File: src/rtl/strip_id.sv
// Ingress TID/TUSER checker: verifies AM_DST and beat count per packet, strips the tags, forwards through a 1-deep slice.
// Optional STRIP_ID_DROP_BAD_EN: consume packets whose TID mismatches instead of forwarding them.
module strip_id #(
  parameter int TDATA_WIDTH = 64,
  parameter int TDEST_WIDTH = 16,
  parameter int TID_WIDTH   = 16,
  parameter int TUSER_WIDTH = 16,
  parameter int ERR_WIDTH   = 16,
  localparam int TKEEP_WIDTH = TDATA_WIDTH / 8
) (
  input  logic                   ap_clk,
  input  logic                   ap_rst,
  input  logic [TDATA_WIDTH-1:0] in_TDATA,
  input  logic                   in_TVALID,
  output logic                   in_TREADY,
  input  logic [TDEST_WIDTH-1:0] in_TDEST,
  input  logic                   in_TLAST,
  input  logic [TKEEP_WIDTH-1:0] in_TKEEP,
  input  logic [TID_WIDTH-1:0]   in_TID,
  input  logic [TUSER_WIDTH-1:0] in_TUSER,
  output logic [TDATA_WIDTH-1:0] out_TDATA,
  output logic [TDEST_WIDTH-1:0] out_TDEST,
  output logic                   out_TLAST,
  output logic [TKEEP_WIDTH-1:0] out_TKEEP,
  output logic                   out_TVALID,
  input  logic                   out_TREADY,
  output logic [ERR_WIDTH-1:0]   err_len_cnt,
  output logic [ERR_WIDTH-1:0]   err_id_cnt,
  output logic [1:0]             err_sticky
);

  typedef enum logic [1:0] {IDLE, BODY, DRAIN, DROP} state_t;

  state_t                 state_q;
  logic [TUSER_WIDTH-1:0] exp_q;
  logic [TUSER_WIDTH:0]   cnt_q;
  logic                   id_bad_q, len_off_q;
  logic                   out_valid_q, out_last_q;
  logic [TDATA_WIDTH-1:0] out_data_q;
  logic [TDEST_WIDTH-1:0] out_dest_q;
  logic [TKEEP_WIDTH-1:0] out_keep_q;
  logic [ERR_WIDTH-1:0]   err_len_q, err_id_q;
  logic [1:0]             sticky_q;

  logic                   slice_ready, ready, acc, first, active, hdr_id_bad;
  logic                   cur_off, cur_idb, is_short, is_long, pkt_end;
  logic                   len_err, id_err, drop_pkt, fwd;
  logic [TUSER_WIDTH:0]   cur_k, cur_exp;
  state_t                 state_d;

  always_comb begin
    slice_ready = ~out_valid_q | out_TREADY;
    ready       = ~ap_rst & ((state_q == DRAIN) | (state_q == DROP) | slice_ready);
    acc         = in_TVALID & ready;
    first       = (state_q == IDLE);
    active      = (state_q != DRAIN);
    hdr_id_bad  = in_TID != in_TDATA[24 +: TID_WIDTH];
    cur_exp     = first ? {1'b0, in_TUSER} : {1'b0, exp_q};
    cur_off     = first ? (in_TUSER == '0) : len_off_q;
    cur_idb     = first ? hdr_id_bad : id_bad_q;
    cur_k       = first ? {{TUSER_WIDTH{1'b0}}, 1'b1} : cnt_q + 1'b1;
    // Beat-count checks use the 1-based index of the beat currently presented.
    is_short    = in_TLAST & (cur_k < cur_exp) & ~cur_off;
    is_long     = ~in_TLAST & (cur_k == cur_exp) & ~cur_off;
    pkt_end     = in_TLAST | is_long;
    len_err     = acc & active & pkt_end & (is_short | is_long | cur_off);
    id_err      = acc & active & pkt_end & cur_idb;
`ifdef STRIP_ID_DROP_BAD_EN
    drop_pkt    = first ? hdr_id_bad : (state_q == DROP);
`else
    drop_pkt    = 1'b0;
`endif
    fwd         = acc & ((state_q == IDLE) | (state_q == BODY)) & ~drop_pkt;
    state_d     = state_q;
    if (acc) begin
      if (state_q == DRAIN) begin
        if (in_TLAST) state_d = IDLE;
      end else if (is_long) begin
        state_d = DRAIN;
      end else if (in_TLAST) begin
        state_d = IDLE;
      end else begin
        state_d = drop_pkt ? DROP : BODY;
      end
    end
  end

  always_ff @(posedge ap_clk) begin
    if (ap_rst) begin
      state_q     <= IDLE;
      exp_q       <= '0;
      cnt_q       <= '0;
      id_bad_q    <= 1'b0;
      len_off_q   <= 1'b0;
      out_valid_q <= 1'b0;
      out_last_q  <= 1'b0;
      out_data_q  <= '0;
      out_dest_q  <= '0;
      out_keep_q  <= '0;
      err_len_q   <= '0;
      err_id_q    <= '0;
      sticky_q    <= '0;
    end else begin
      state_q <= state_d;
      if (slice_ready) begin
        out_valid_q <= fwd;
        if (fwd) begin
          out_data_q <= in_TDATA;
          out_dest_q <= in_TDEST;
          out_keep_q <= in_TKEEP;
          out_last_q <= in_TLAST | is_long;
        end
      end
      if (acc && first) begin
        exp_q     <= in_TUSER;
        cnt_q     <= {{TUSER_WIDTH{1'b0}}, 1'b1};
        id_bad_q  <= hdr_id_bad;
        len_off_q <= (in_TUSER == '0);
      end else if (acc && active && cnt_q != '1) begin
        cnt_q <= cnt_q + 1'b1;
      end
      if (len_err) begin
        sticky_q[0] <= 1'b1;
        if (err_len_q != '1) err_len_q <= err_len_q + 1'b1;
      end
      if (id_err) begin
        sticky_q[1] <= 1'b1;
        if (err_id_q != '1) err_id_q <= err_id_q + 1'b1;
      end
    end
  end

  assign in_TREADY   = ready;
  assign out_TVALID  = out_valid_q;
  assign out_TDATA   = out_data_q;
  assign out_TDEST   = out_dest_q;
  assign out_TKEEP   = out_keep_q;
  assign out_TLAST   = out_last_q;
  assign err_len_cnt = err_len_q;
  assign err_id_cnt  = err_id_q;
  assign err_sticky  = sticky_q;

endmodule

File: config.mk
export PLATFORM = asap7
export DESIGN_NAME = strip_id
export DESIGN_NICKNAME = d
export VERILOG_FILES = /design/src/rtl/strip_id.sv
export SDC_FILE = /design/constraint.sdc
export NUM_CORES = 1
export LEC_CHECK = 0
export BUFFER_PORTS_ARGS = -buffer_cell BUFx2_ASAP7_75t_R
export CAP_MARGIN = 0
export CORE_ASPECT_RATIO = 2
export CORE_MARGIN = 1.2
export CORE_UTILIZATION = 59
export CORNER = TC
export CTS_CLUSTER_SIZE = 40
export DETAILED_ROUTE_END_ITERATION = 16
export PLACE_DENSITY = 0.88
export SETUP_SLACK_MARGIN = 40.0
export SLEW_MARGIN = 10
export SYNTH_ARGS = -nofsm -noshare
export SYNTH_HDL_FRONTEND = slang
export SYNTH_SLANG_ARGS = --single-unit
export TNS_END_PERCENT = 50
File: constraint.sdc
# times in ps, capacitances in fF
create_clock -name ap_clk -period 1336 [get_ports ap_clk]
set_clock_uncertainty 15 [all_clocks]
set_input_delay 133.6 -clock ap_clk [delete_from_list [all_inputs] [get_ports ap_clk]]
set_output_delay 133.6 -clock ap_clk [all_outputs]
set_load 5 [all_outputs]
== Word-level counts from Yosys, hierarchy flattened ==
Index checks and enable logic that the tools add are counted.

* Register bits: 161
* Latch bits: 0
* RAM bits: 0
* Bits in read-only memories: 0
* Bits of input ports: 125
* Output and inout port bits: 125
* Logic and storage cells: 72
* Memories: 0

* Add/sub/neg operators: 3
* $mul: 0
* Divide/modulo/power cells: 0
* $lt $le $gt $ge: 1
* Equality and inequality tests: 10
* Shift operators: 0
* Mux-type cells: 10
* Bitwise logic cells: 22
* Reduce and logical (&&, ||, !) cells: 11

{| class="wikitable"
|+ Operators by type and width
! cell !! number
|-
| 16-bit by 1-bit adder with 16-bit output (second input constant) || 2
|-
| 16-bit != test (second input constant) || 2
|-
| 17-bit by 1-bit adder with 17-bit output (second input constant) || 1
|-
| 17-bit by 16-bit equality test with 1-bit output || 1
|-
| 17-bit by 16-bit < comparator with 1-bit output || 1
|-
| 17-bit 2-to-1 mux || 1
|-
| 17-bit != test (second input constant) || 1
|-
| 16-bit zero test || 1
|-
| 16-bit 2-to-1 mux || 1
|-
| 16-bit != test || 1
|-
| 1-bit bitwise AND || 11
|-
| 2-bit AND reduction || 4
|-
| 1-bit bitwise OR || 7
|-
| 2-bit 2-to-1 mux || 3
|-
| 1-bit 2-to-1 mux || 5
|-
| 2-bit equality test (second input constant) || 2
|-
| 2-bit != test (second input constant) || 2
|-
| 1-bit inverter || 4
|-
| 1-bit logical AND || 3
|-
| 2-bit by 1-bit equality test with 1-bit output (second input constant) || 1
|-
| 2-bit zero test || 1
|-
| 2-bit nonzero test || 1
|-
| 2-bit OR reduction || 1
|}

== Logic depth before layout (Yosys ltp) ==
Gate-level depths: netlist (run 1).

* Word-level depth: 9
* Gate-level depth with buffers: 14
* Depth with buffers taken out: 10

== Least setup slack after synthesis (run 1) ==
No wires, ideal clock.

* Path kind: register to register
* Start point: register cnt_q[0]
* End point: register err_id_q[7] (netlist: err_id_cnt[7])
* Data arrival time: 473.8 ps
* Slack: 832.2 ps
* Cell stages (with the launch flop): 14
* Clock period less this slack: 503.8 ps
* Path through: DFFHQNx1 BUFx4f OR5x1 BUFx6f XNOR2x1 AO32x1 OR4x1 OR5x1 OR4x2 AOI211x1 BUFx6f AND3x4 XNOR2x1 AND2x4

* Cells in the longest elaborated chain, start to end: 9

{| class="wikitable"
|+ Ends and longest elaborated chain
! what !! RTL line !! text
|-
| start, declared || 36 || <nowiki>logic [TUSER_WIDTH:0] cnt_q;</nowiki>
|-
| start signal, assigned || 116 || <nowiki>cnt_q <= {{TUSER_WIDTH{1'b0}}, 1'b1};</nowiki>
|-
| start signal, assigned || 120 || <nowiki>cnt_q <= cnt_q + 1'b1;</nowiki>
|-
| 17-bit by 1-bit adder with 17-bit output || 61 || <nowiki>cur_k = first ? {{TUSER_WIDTH{1'b0}}, 1'b1} : cnt_q + 1'b1;</nowiki>
|-
| 17-bit 2-to-1 mux || 61 ||
|-
| 17-bit by 16-bit equality test with 1-bit output || 64 || <nowiki>is_long = ~in_TLAST & (cur_k == cur_exp) & ~cur_off;</nowiki>
|-
| 1-bit bitwise AND (2 in a row) || 64 ||
|-
| 1-bit bitwise OR || 65 || <nowiki>pkt_end = in_TLAST | is_long;</nowiki>
|-
| 1-bit bitwise AND (2 in a row) || 67 || <nowiki>id_err = acc & active & pkt_end & cur_idb;</nowiki>
|-
| 2-bit AND reduction (no line) || n/a ||
|-
| end signal, assigned || 128 || <nowiki>if (err_id_q != '1) err_id_q <= err_id_q + 1'b1;</nowiki>
|-
| end, declared || 42 || <nowiki>logic [ERR_WIDTH-1:0] err_len_q, err_id_q;</nowiki>
|}

Every way passes these cells.
A chain may end at the register's enable or synchronous reset.

== Worst setup path in the final report (run 1) ==
* Start point: register cnt_q[0]
* End point: register err_id_q[2] (netlist: err_id_cnt[2])

Same word-level chain as after synthesis.

==> results of run 1 <==
## cells by family after synthesis
family | Yosys count | synth area share, %
and+or+nand+nor | 306 | 23.88
xor gates and xnor gates | 33 | 4.349
adders and majority gates | 3 | 0.3208
DFF | 161 | 38.26
buffers and inverters | 228 | 10.61
AOI/OAI and AO/OA | 235 | 22.58
## path summary, 6_finish.rpt
path,startpoint,to,cells after the start
setup / recovery,cnt_q[0]$_SDFFE_PP0P_,err_id_cnt[2]$_SDFFE_PP0P_,10
hold / removal,err_sticky[1]$_SDFFE_PP0P_,err_sticky[1]$_SDFFE_PP0P_,1
setup reg to reg,cnt_q[0]$_SDFFE_PP0P_,err_id_cnt[2]$_SDFFE_PP0P_,10
hold reg to reg,err_sticky[1]$_SDFFE_PP0P_,err_sticky[1]$_SDFFE_PP0P_,1
## where the power goes
group          leakage (nW)  internal, mW  switching (mW)
Combinational          88.6        0.0324          0.0342
Clock                  8.21        0.0796          0.0575
Sequential             35.9         0.152         0.00399
## worst max-delay path: cells and delay by family (launching register included)
kind / cells / cell delay [ps]
AND/OR/NAND/NOR: 7 / 377
XOR/XNOR: 1 / 38
AO/OA/AOI/OAI: 2 / 114
flip-flops: 1 / 89
## per-layer routing
metal  vias up  GRT usage [%]
M1        3676              -
M2        4876          20.49
M3         655          25.76
M4         182          6.502
M5           2          6.426
M6           0              0
M7           -              0
## cells in the mapped netlist, drive strengths merged (9+ instances only)
cell,count,area (um^2)
INV,163,7.130
DFFHQN,161,46.95
OA211,117,13.65
OR2,104,9.127
BUF,65,5.890
AND3,32,2.974
NAND2,31,2.712
XNOR2,31,5.016
OR3,30,2.624
AO21,28,2.449
AND2,25,2.362
NOR2,25,2.187
OR4,24,2.493
OA21,20,2.041
OAI21,19,2.216
AOI21,15,1.750
AO32,14,1.633
NAND3,9,1.443
NOR3,9,1.443
## metrics by stage
stage	worst slack (ps)	cells	instance area, um^2	util (%)	hold slack, ps
after floorplan	832.2	966	122.7	-	37.03
after global placement	700.5	1302	139.6	68.85	39.54
after detailed placement	695.4	1302	139.6	68.85	39.13
after CTS	692.9	1334	145.7	71.85	39.43
after global routing	671.9	1334	145.7	71.85	41.03
final	686.8	1334	145.7	71.85	38.93
## sequential cells by signal, indices dropped and copies added (netlist names), 8 cells and up
signal       flops
out_TKEEP        8
err_len_cnt     16
exp_q           16
err_id_cnt      16
cnt_q           17
out_TDEST       16
out_TDATA       64
## area by class of cell
cell class | instances | area share, %
multi-input combinational | 577 | 43.05
sequential | 161 | 32.21
timing repair buffer | 253 | 12.70
inverter | 163 | 4.902
clock buffer | 26 | 3.441
tap | 148 | 2.961
clock inverter | 6 | 0.7403
==> results.yml, run 1 <==
setup_path:
  rrSetupSlack_ps: 687
  critPathRequiredTime_ps: 1399
  worst_path_most_repeated_cell: "OR4x1"
  arrival_ps: 712
  crit_chain: "OR4x1 > OR3x1 > OR4x1 > AO32x1 > OR4x1 > OR4x2 > AOI211x1 > AND3x2 > XNOR2x2 > AND2x2"
  crit_slowest_cell: "OR4x1"
  crit_path_end_kind: "register"
  cp_max_fo: 18
  crit_type: "register to register"
  start_kind: "register"
  slowest_delay_ps: 105
sta:
  hold_viol: 0
  maxClockFrequency_mhz: 1540
  rsz0062_at_grt: "false"
  finalCriticalPeriod_ps: 649.2
  finalMaxSlewViolations: 0
  worst_pin_slew_ps: 266.0
  setup_tns_ps: 0
  setup_viol: 0
  slew_headroom_pct: 16.87
  min_period_over_period_pct: 48.59
cts:
  cts.sinks: 161
  cts-htree-levels: 4
  cts_root_buf: "BUFx4"
  numCtsBuffers: 17
  cts-hold-fix-buffers: 0
  insertion_delay_ps: 87
  cts_setup_buffers: 0
  path_clk_slew_ps: 16
  cts_tree: "done"
  max-clock-path-buffers: 2
  postCtsResizedCells: 0
power_and_ir_drop:
  power.total_mw: 0.3602
  power_density_nw_per_um2: 2472
  leakagePower_nw: 132.8
  vdd_drop_max_mv: 1.388
detailed_routing:
  m2_length_um: 835
  wl_per_cell_um: 2.176
  drt-initial-drc-count: 298
  first_pass_iters: 4
  via_per_inst: 7.040
  wl_m3_mm: 1.467
  vias: 9391
  ant_nets: 0
  wl_m4_um: 363
  wirelength_mm: 2.903
  drc_errors: 0
place:
  dp_hpwl_mm: 2.231
  io_buffers: 249
  place_congestion: 0.5977
logic_synthesis:
  syn_inst: 966
  ys_types: 46
  ys.flop_type: "DFFHQNx1"
  avgSynthCellArea_um2: 0.1270
  syn_area_um2: 122.7
  ys_warn_count: 1
  async_flop_share_pct: 0
  syn-num-nets: 1091
  ys_seq_area_share_pct: 38.26
  synth_seq_cells: 161
finish:
  diodes: 0
  seq_area_um2: 46.95
  layout_commonest_cell: "BUFx2"
  drive_gt1_share_pct: 51.10
  multi_input_comb_area_um2: 62.74
  layout_common_cells: "BUFx2 (252), INVx1 (162), DFFHQNx1 (161)"
  fillers: 1000
  area_growth_pct: 18.77
  nets: 1298
job:
  drv_cap: 0
grt:
  grt_max_degree: 100
  grt_pass1_wl_mm: 4.467
  grt_pass1_vias: 9037
  grt_use_total_pct: 12.09
  overflow: 0
floorplanning:
  die_w_um: 12.60
  dieArea_um2: 287.1
  core_um2: 202.8
  die_h_um: 22.79
  rows: 74
  start_util_pct: 60.49
  num_io_pins: 250
status:
  status: "completed"
worst_hold_path:
  hold_class: "register to register"
Power figures use the tool's default switching activity.
==> inputs of run 2 (changes only) <==
Settings changed: CORE_UTILIZATION 59 to 49, PLACE_DENSITY 0.88 to 0.78.
Clock period 1336 ps to 530 ps, I/O delays scaled along.
==> run 2 against run 1 <==
Effect of this change: combinational power rose to 2.8 times the previous value; hold slack got worse by 36 ps; via count rose by 8.3%; largest cell class unchanged; largest power group is now the clock network.
==> results.yml, run 2 (synthesis gave the netlist of run 1 again) <==
sta:
  finalMaxSlewViolations: 0
  finalCriticalPeriod_ps: 496.7
  maxClockFrequency_mhz: 2013
  hold_viol: 0
  min_period_over_period_pct: 93.72
  rsz0062_at_grt: "true"
  setup_tns_ps: 0
  worst_pin_slew_ps: 194.2
  slew_headroom_pct: 39.33
  setup_viol: 0
setup_path:
  start_kind: "register"
  arrival_ps: 552
  cp_max_fo: 8
  slowest_delay_ps: 63
  crit_chain: "OR4x2 > NOR3x1 > XNOR2x2 > AO32x1 > OR4x1 > OR4x2 > AOI211x1 > BUFx6f > AND3x2 > XNOR2x2 > AND2x2"
  crit_type: "register to register"
  critPathBufInv: 1
  crit_slowest_cell: "OR4x2"
  cpLargestDelayFamily: "simple AND/OR/NAND/NOR gates"
  critPathRequiredTime_ps: 585
  crit_path_end_kind: "register"
cts:
  max-clock-path-buffers: 2
  cts.sinks: 161
  path_clk_slew_ps: 14
  cts_root_buf: "BUFx8"
  cts_tree: "done"
  cts-htree-levels: 4
  numCtsBuffers: 17
  insertion_delay_ps: 80
finish:
  diodes: 0
  largest_reg_flops: 64
  drive_gt1_share_pct: 56.83
  nets: 1451
  layout_common_cells: "BUFx2 (348), INVx1 (162), DFFHQNx1 (161)"
  layout_commonest_cell: "BUFx2"
  fin_cells: 1503
  fillers: 1121
  area_growth_pct: 31.71
grt:
  grt_max_degree: 102
  grt_pass1_vias: 9999
  grt_use_total_pct: 11.57
  overflow: 0
  grt_pass1_wl_mm: 4.947
detailed_routing:
  wirelength_mm: 3.200
  via_per_inst: 6.769
  wl_per_cell_um: 2.129
  drt-initial-drc-count: 213
  drc_errors: 0
  first_pass_iters: 4
  ant_nets: 0
  vias: 10170
place:
  io_buffers: 249
  place_congestion: 0.6365
  place_inst: 1348
  dp_hpwl_mm: 2.330
power_and_ir_drop:
  leakagePower_nw: 154.7
  vdd_drop_max_mv: 6.818
  power_density_nw_per_um2: 6261
job:
  drv_cap: 0
status:
  status: "completed"
floorplanning:
  dieArea_um2: 336.7
  die_h_um: 24.78
  die_w_um: 13.59
  rows: 82
  core_um2: 246.3
  start_util_pct: 49.82
  num_io_pins: 250
worst_hold_path:
  hold_class: "primary input to register"
[run 2: what timing repair did]
action | in CTS | in global routing
hold buffers | 99 | 0
gates cloned | 1 | 0
pin swaps | 19 | 3
setup endpoints to repair | 24 | 28
resized for setup | 11 | 0
hold endpoints to repair | 99 | 0
setup buffers | 21 | 2
[run 2: worst register-to-register path: cells and delay by family, from the launching register on]
kind,cells,stage delay (ps)
simple gates,6,246
xor+xnor,2,80
compound gates,2,62
flops,1,62
buf+inv,1,24
[run 2: area by class of cell]
cell class,instances,area [um^2],area share (%)
multi-input combinational,578,63.20,39.11
sequential,161,46.95,29.05
timing repair buffer,405,31.11,19.25
inverter,163,7.144,4.420
clock buffer,20,5.832,3.608
tap,164,4.782,2.959
clock inverter,12,2.595,1.606
[run 2: metal layers]
layer | track usage (%) | up-vias | wire length (um)
M6 | 0 | 0 | 0
M7 | 0 | - | 0
M1 | - | 3984 | -
M5 | 4.629 | 0 | 179
M2 | 20.26 | 5364 | 944
M4 | 5.160 | 161 | 361
M3 | 25.93 | 665 | 1715
[run 2: path summary, 6_finish.rpt]
check	endpoint	cells past startpoint	start	slack, ps
max	err_id_cnt[10]$_SDFFE_PP0P_	11	cnt_q[1]$_SDFFE_PP0P_	33
min	err_id_cnt[15]$_SDFFE_PP0P_	2	ap_rst	3
max reg2reg	err_id_cnt[10]$_SDFFE_PP0P_	11	cnt_q[1]$_SDFFE_PP0P_	33
min reg2reg	err_sticky[1]$_SDFFE_PP0P_	1	err_sticky[1]$_SDFFE_PP0P_	41
[run 2: power by group]
group | leakage [nW] | internal (mW) | switching [mW] | total [mW]
combinational | 108 | 0.0945 | 0.0948 | 0.189
clock | 10.9 | 0.248 | 0.180 | 0.429
sequential | 35.9 | 0.386 | 0.00815 | 0.394
[run 2: per-stage QoR]
stage | utilization [%] | setup slack (ps) | hold WS (ps) | instance area [um^2] | power [mW]
floorplan | - | 31.84 | 37.03 | 122.7 | 0.5328
global placement | 58.10 | 17.12 | 41.03 | 143.1 | 0.5742
detailed placement | 58.10 | 14.45 | 41.75 | 143.1 | 0.5754
CTS | 65.55 | 34.00 | 1.185 | 161.4 | 1.013
global route | 65.62 | 23.26 | 1.373 | 161.6 | 1.033
finish | 65.62 | 33.28 | 2.568 | 161.6 | 1.012
==> inputs of run 3 (changes only) <==
Settings changed: REMOVE_ABC_BUFFERS set to 1.
==> run 3 against run 2 <==
Effect of this change: first-iteration DRC count fell by 5.6%; flip-flop and latch count unchanged; global-route usage increased by 0.10 points; non-clock buffer count is 15 higher; largest power group unchanged; worst setup slack worse by 11 ps; count of clock-buffer cells in the layout increased by 6; die area unchanged; clock power is 6.1% higher; via count grew 2.0%; routed wire length up 1.3%; critical endpoint is now err_len_cnt[5]$_SDFFE_PP0P_; highest routed layer is now M7; sequential share of layout area down 0.26 points.
==> results.yml, run 3 (synthesis gave the netlist of run 1 again) <==
status:
  status: "completed"
detailed_routing:
  drt-initial-drc-count: 201
  ant_nets: 0
  wirelength_mm: 3.241
  wl_per_cell_um: 2.135
  drc_errors: 0
  first_pass_iters: 4
  via_per_inst: 6.835
  vias: 10380
finish:
  diodes: 0
  layout_common_cells: "BUFx2 (351), INVx1 (162), DFFHQNx1 (161)"
  largest_reg_flops: 64
  seq_area_um2: 46.95
  layout_commonest_cell: "BUFx2"
  area_growth_pct: 32.89
  drive_gt1_share_pct: 57.83
  finish.utilization_pct: 66.21
  fillers: 1158
  multi_input_comb_area_um2: 63.60
  nets: 1466
place:
  place_congestion: 0.6201
  io_buffers: 249
  post-place-ws_ps: 8.227
  dp_hpwl_mm: 2.319
cts:
  cts_tree: "done"
  cts_root_buf: "BUFx8"
  numCtsBuffers: 17
  max-clock-path-buffers: 2
  cts-htree-levels: 4
  path_clk_slew_ps: 13
  cts.sinks: 161
  insertion_delay_ps: 82
setup_path:
  arrival_ps: 556
  crit_type: "register to register"
  worst_path_most_repeated_cell: "BUFx3"
  cp_max_fo: 6
  slowest_delay_ps: 63
  critPathRequiredTime_ps: 578
  crit_path_end_kind: "register"
  r2r_end: "err_len_cnt[5]$_SDFFE_PP0P_"
  start_kind: "register"
  rrSetupSlack_ps: 22
  worstReg2RegStart: "cnt_q[0]$_SDFFE_PP0P_"
  crit_slowest_cell: "OR5x2"
  crit_chain: "BUFx3 > OR5x2 > BUFx3 > OAI21x1 > AOI211x1 > AO211x2 > OR5x1 > OR4x2 > AOI21x1 > AO31x2 > BUFx6f > AO21x1 > OA211x2"
  reg2reg_depth: 13
floorplanning:
  core_um2: 246.3
  rows: 82
  num_io_pins: 250
  dieArea_um2: 336.7
  start_util_pct: 49.82
  die_w_um: 13.59
  die_h_um: 24.78
power_and_ir_drop:
  power_density_nw_per_um2: 6389
  leakagePower_nw: 159.0
  vdd_drop_max_mv: 4.286
grt:
  grt_use_m2_pct: 20.25
  grt_pass1_wl_mm: 5.006
  grt_max_degree: 100
  overflow: 0
  top_usage_layer: "M3"
  grt_pass1_vias: 10120
  grt_use_total_pct: 11.67
  use_m4_pct: 5.268
  grt_use_m3_pct: 25.51
sta:
  setup_tns_ps: 0
  slew_headroom_pct: 41.60
  finalCriticalPeriod_ps: 507.8
  min_period_over_period_pct: 95.80
  setup_slack_ps: 22.24
  hold_viol: 0
  maxClockFrequency_mhz: 1969
  setup_viol: 0
  rsz0062_at_grt: "true"
  worst_pin_slew_ps: 186.9
  finalMaxSlewViolations: 0
worst_hold_path:
  hold_class: "primary input to register"
  hp-start: "in_TUSER[3]"
  hold_path_depth: 3
  whs_endpoint: "exp_q[3]$_SDFFE_PP0P_"
job:
  drv_cap: 0
[run 3: cell types whose count changed in the layout (fill, tap and decap cells not counted), moves of 2 or more]
cell	change
BUFx2	+3
BUFx24	+2
BUFx3	+10
BUFx6f	+5
CKINVDCx6p67	-3
INVx3	-2
OR3x1	-3
OR3x2	+3
[run 3: how the worst max path moves through the flow]
stage                                  startpoint                          end  slack (ps)  depth (start not counted)
after floorplan           state_q[0]$_SDFFE_PP0P_   err_id_cnt[2]$_SDFFE_PP0P_        -106                         10
after global placement      cnt_q[3]$_SDFFE_PP0P_  err_id_cnt[12]$_SDFFE_PP0P_          13                         12
after detailed placement    cnt_q[2]$_SDFFE_PP0P_  err_len_cnt[5]$_SDFFE_PP0P_           8                         11
after CTS                   cnt_q[0]$_SDFFE_PP0P_  err_len_cnt[4]$_SDFFE_PP0P_          30                         15
after global routing        cnt_q[0]$_SDFFE_PP0P_  err_len_cnt[9]$_SDFFE_PP0P_          15                         13
final                       cnt_q[0]$_SDFFE_PP0P_  err_len_cnt[5]$_SDFFE_PP0P_          22                         13
[run 3: per-layer routing]
layer	wire length [um]	up-vias
M7	10	-
M6	0	2
M5	204	2
M4	355	162
M3	1706	733
M2	963	5459
M1	-	4017
[run 3: what timing repair did]
action / 4_1_cts / 5_1_grt
endpoints found under the setup margin: 31 / 31
setup buffers: 29 / 1
gates resized for setup: 21 / 2
cloned: 2 / 0
hold endpoints to repair: 99 / 0
hold buffers: 100 / 0
pin swaps: 34 / 3
[run 3: cell type report]
type                       count  share of cell area [%]
tap                          164                   2.933
inverter                     163                   4.381
sequential                   161                   28.79
clock buffer                  26                   4.399
timing repair buffer         420                   19.98
multi-input combinational    578                   39.00
clock inverter                 6                  0.5097
[run 3: stage by stage]
step           hold WS, ps  cell area, um^2  cells  power [mW]
2_1_floorplan        32.71            116.8    901      0.5270
6_report             1.763            163.1   1518       1.042
4_1_cts              1.096            162.9   1517       1.044
3_3_place_gp         38.48            143.7   1354      0.5749
5_1_grt             0.2600            163.1   1518       1.064
3_5_place_dp         39.49            143.7   1354      0.5762
[run 3: where the power goes]
part	switching (mW)	total [mW]	internal, mW
Clock	0.163	0.455	0.292
Combinational	0.0956	0.193	0.0972
Sequential	0.00812	0.394	0.386
[run 3: critical path: cells and delay by family, from the launching register on]
kind                   cells  cell delay (ps)
AO/OA/AOI/OAI              7              167
AND/OR/NAND/NOR            3              166
buffers and inverters      3               78
flip-flops                 1               58
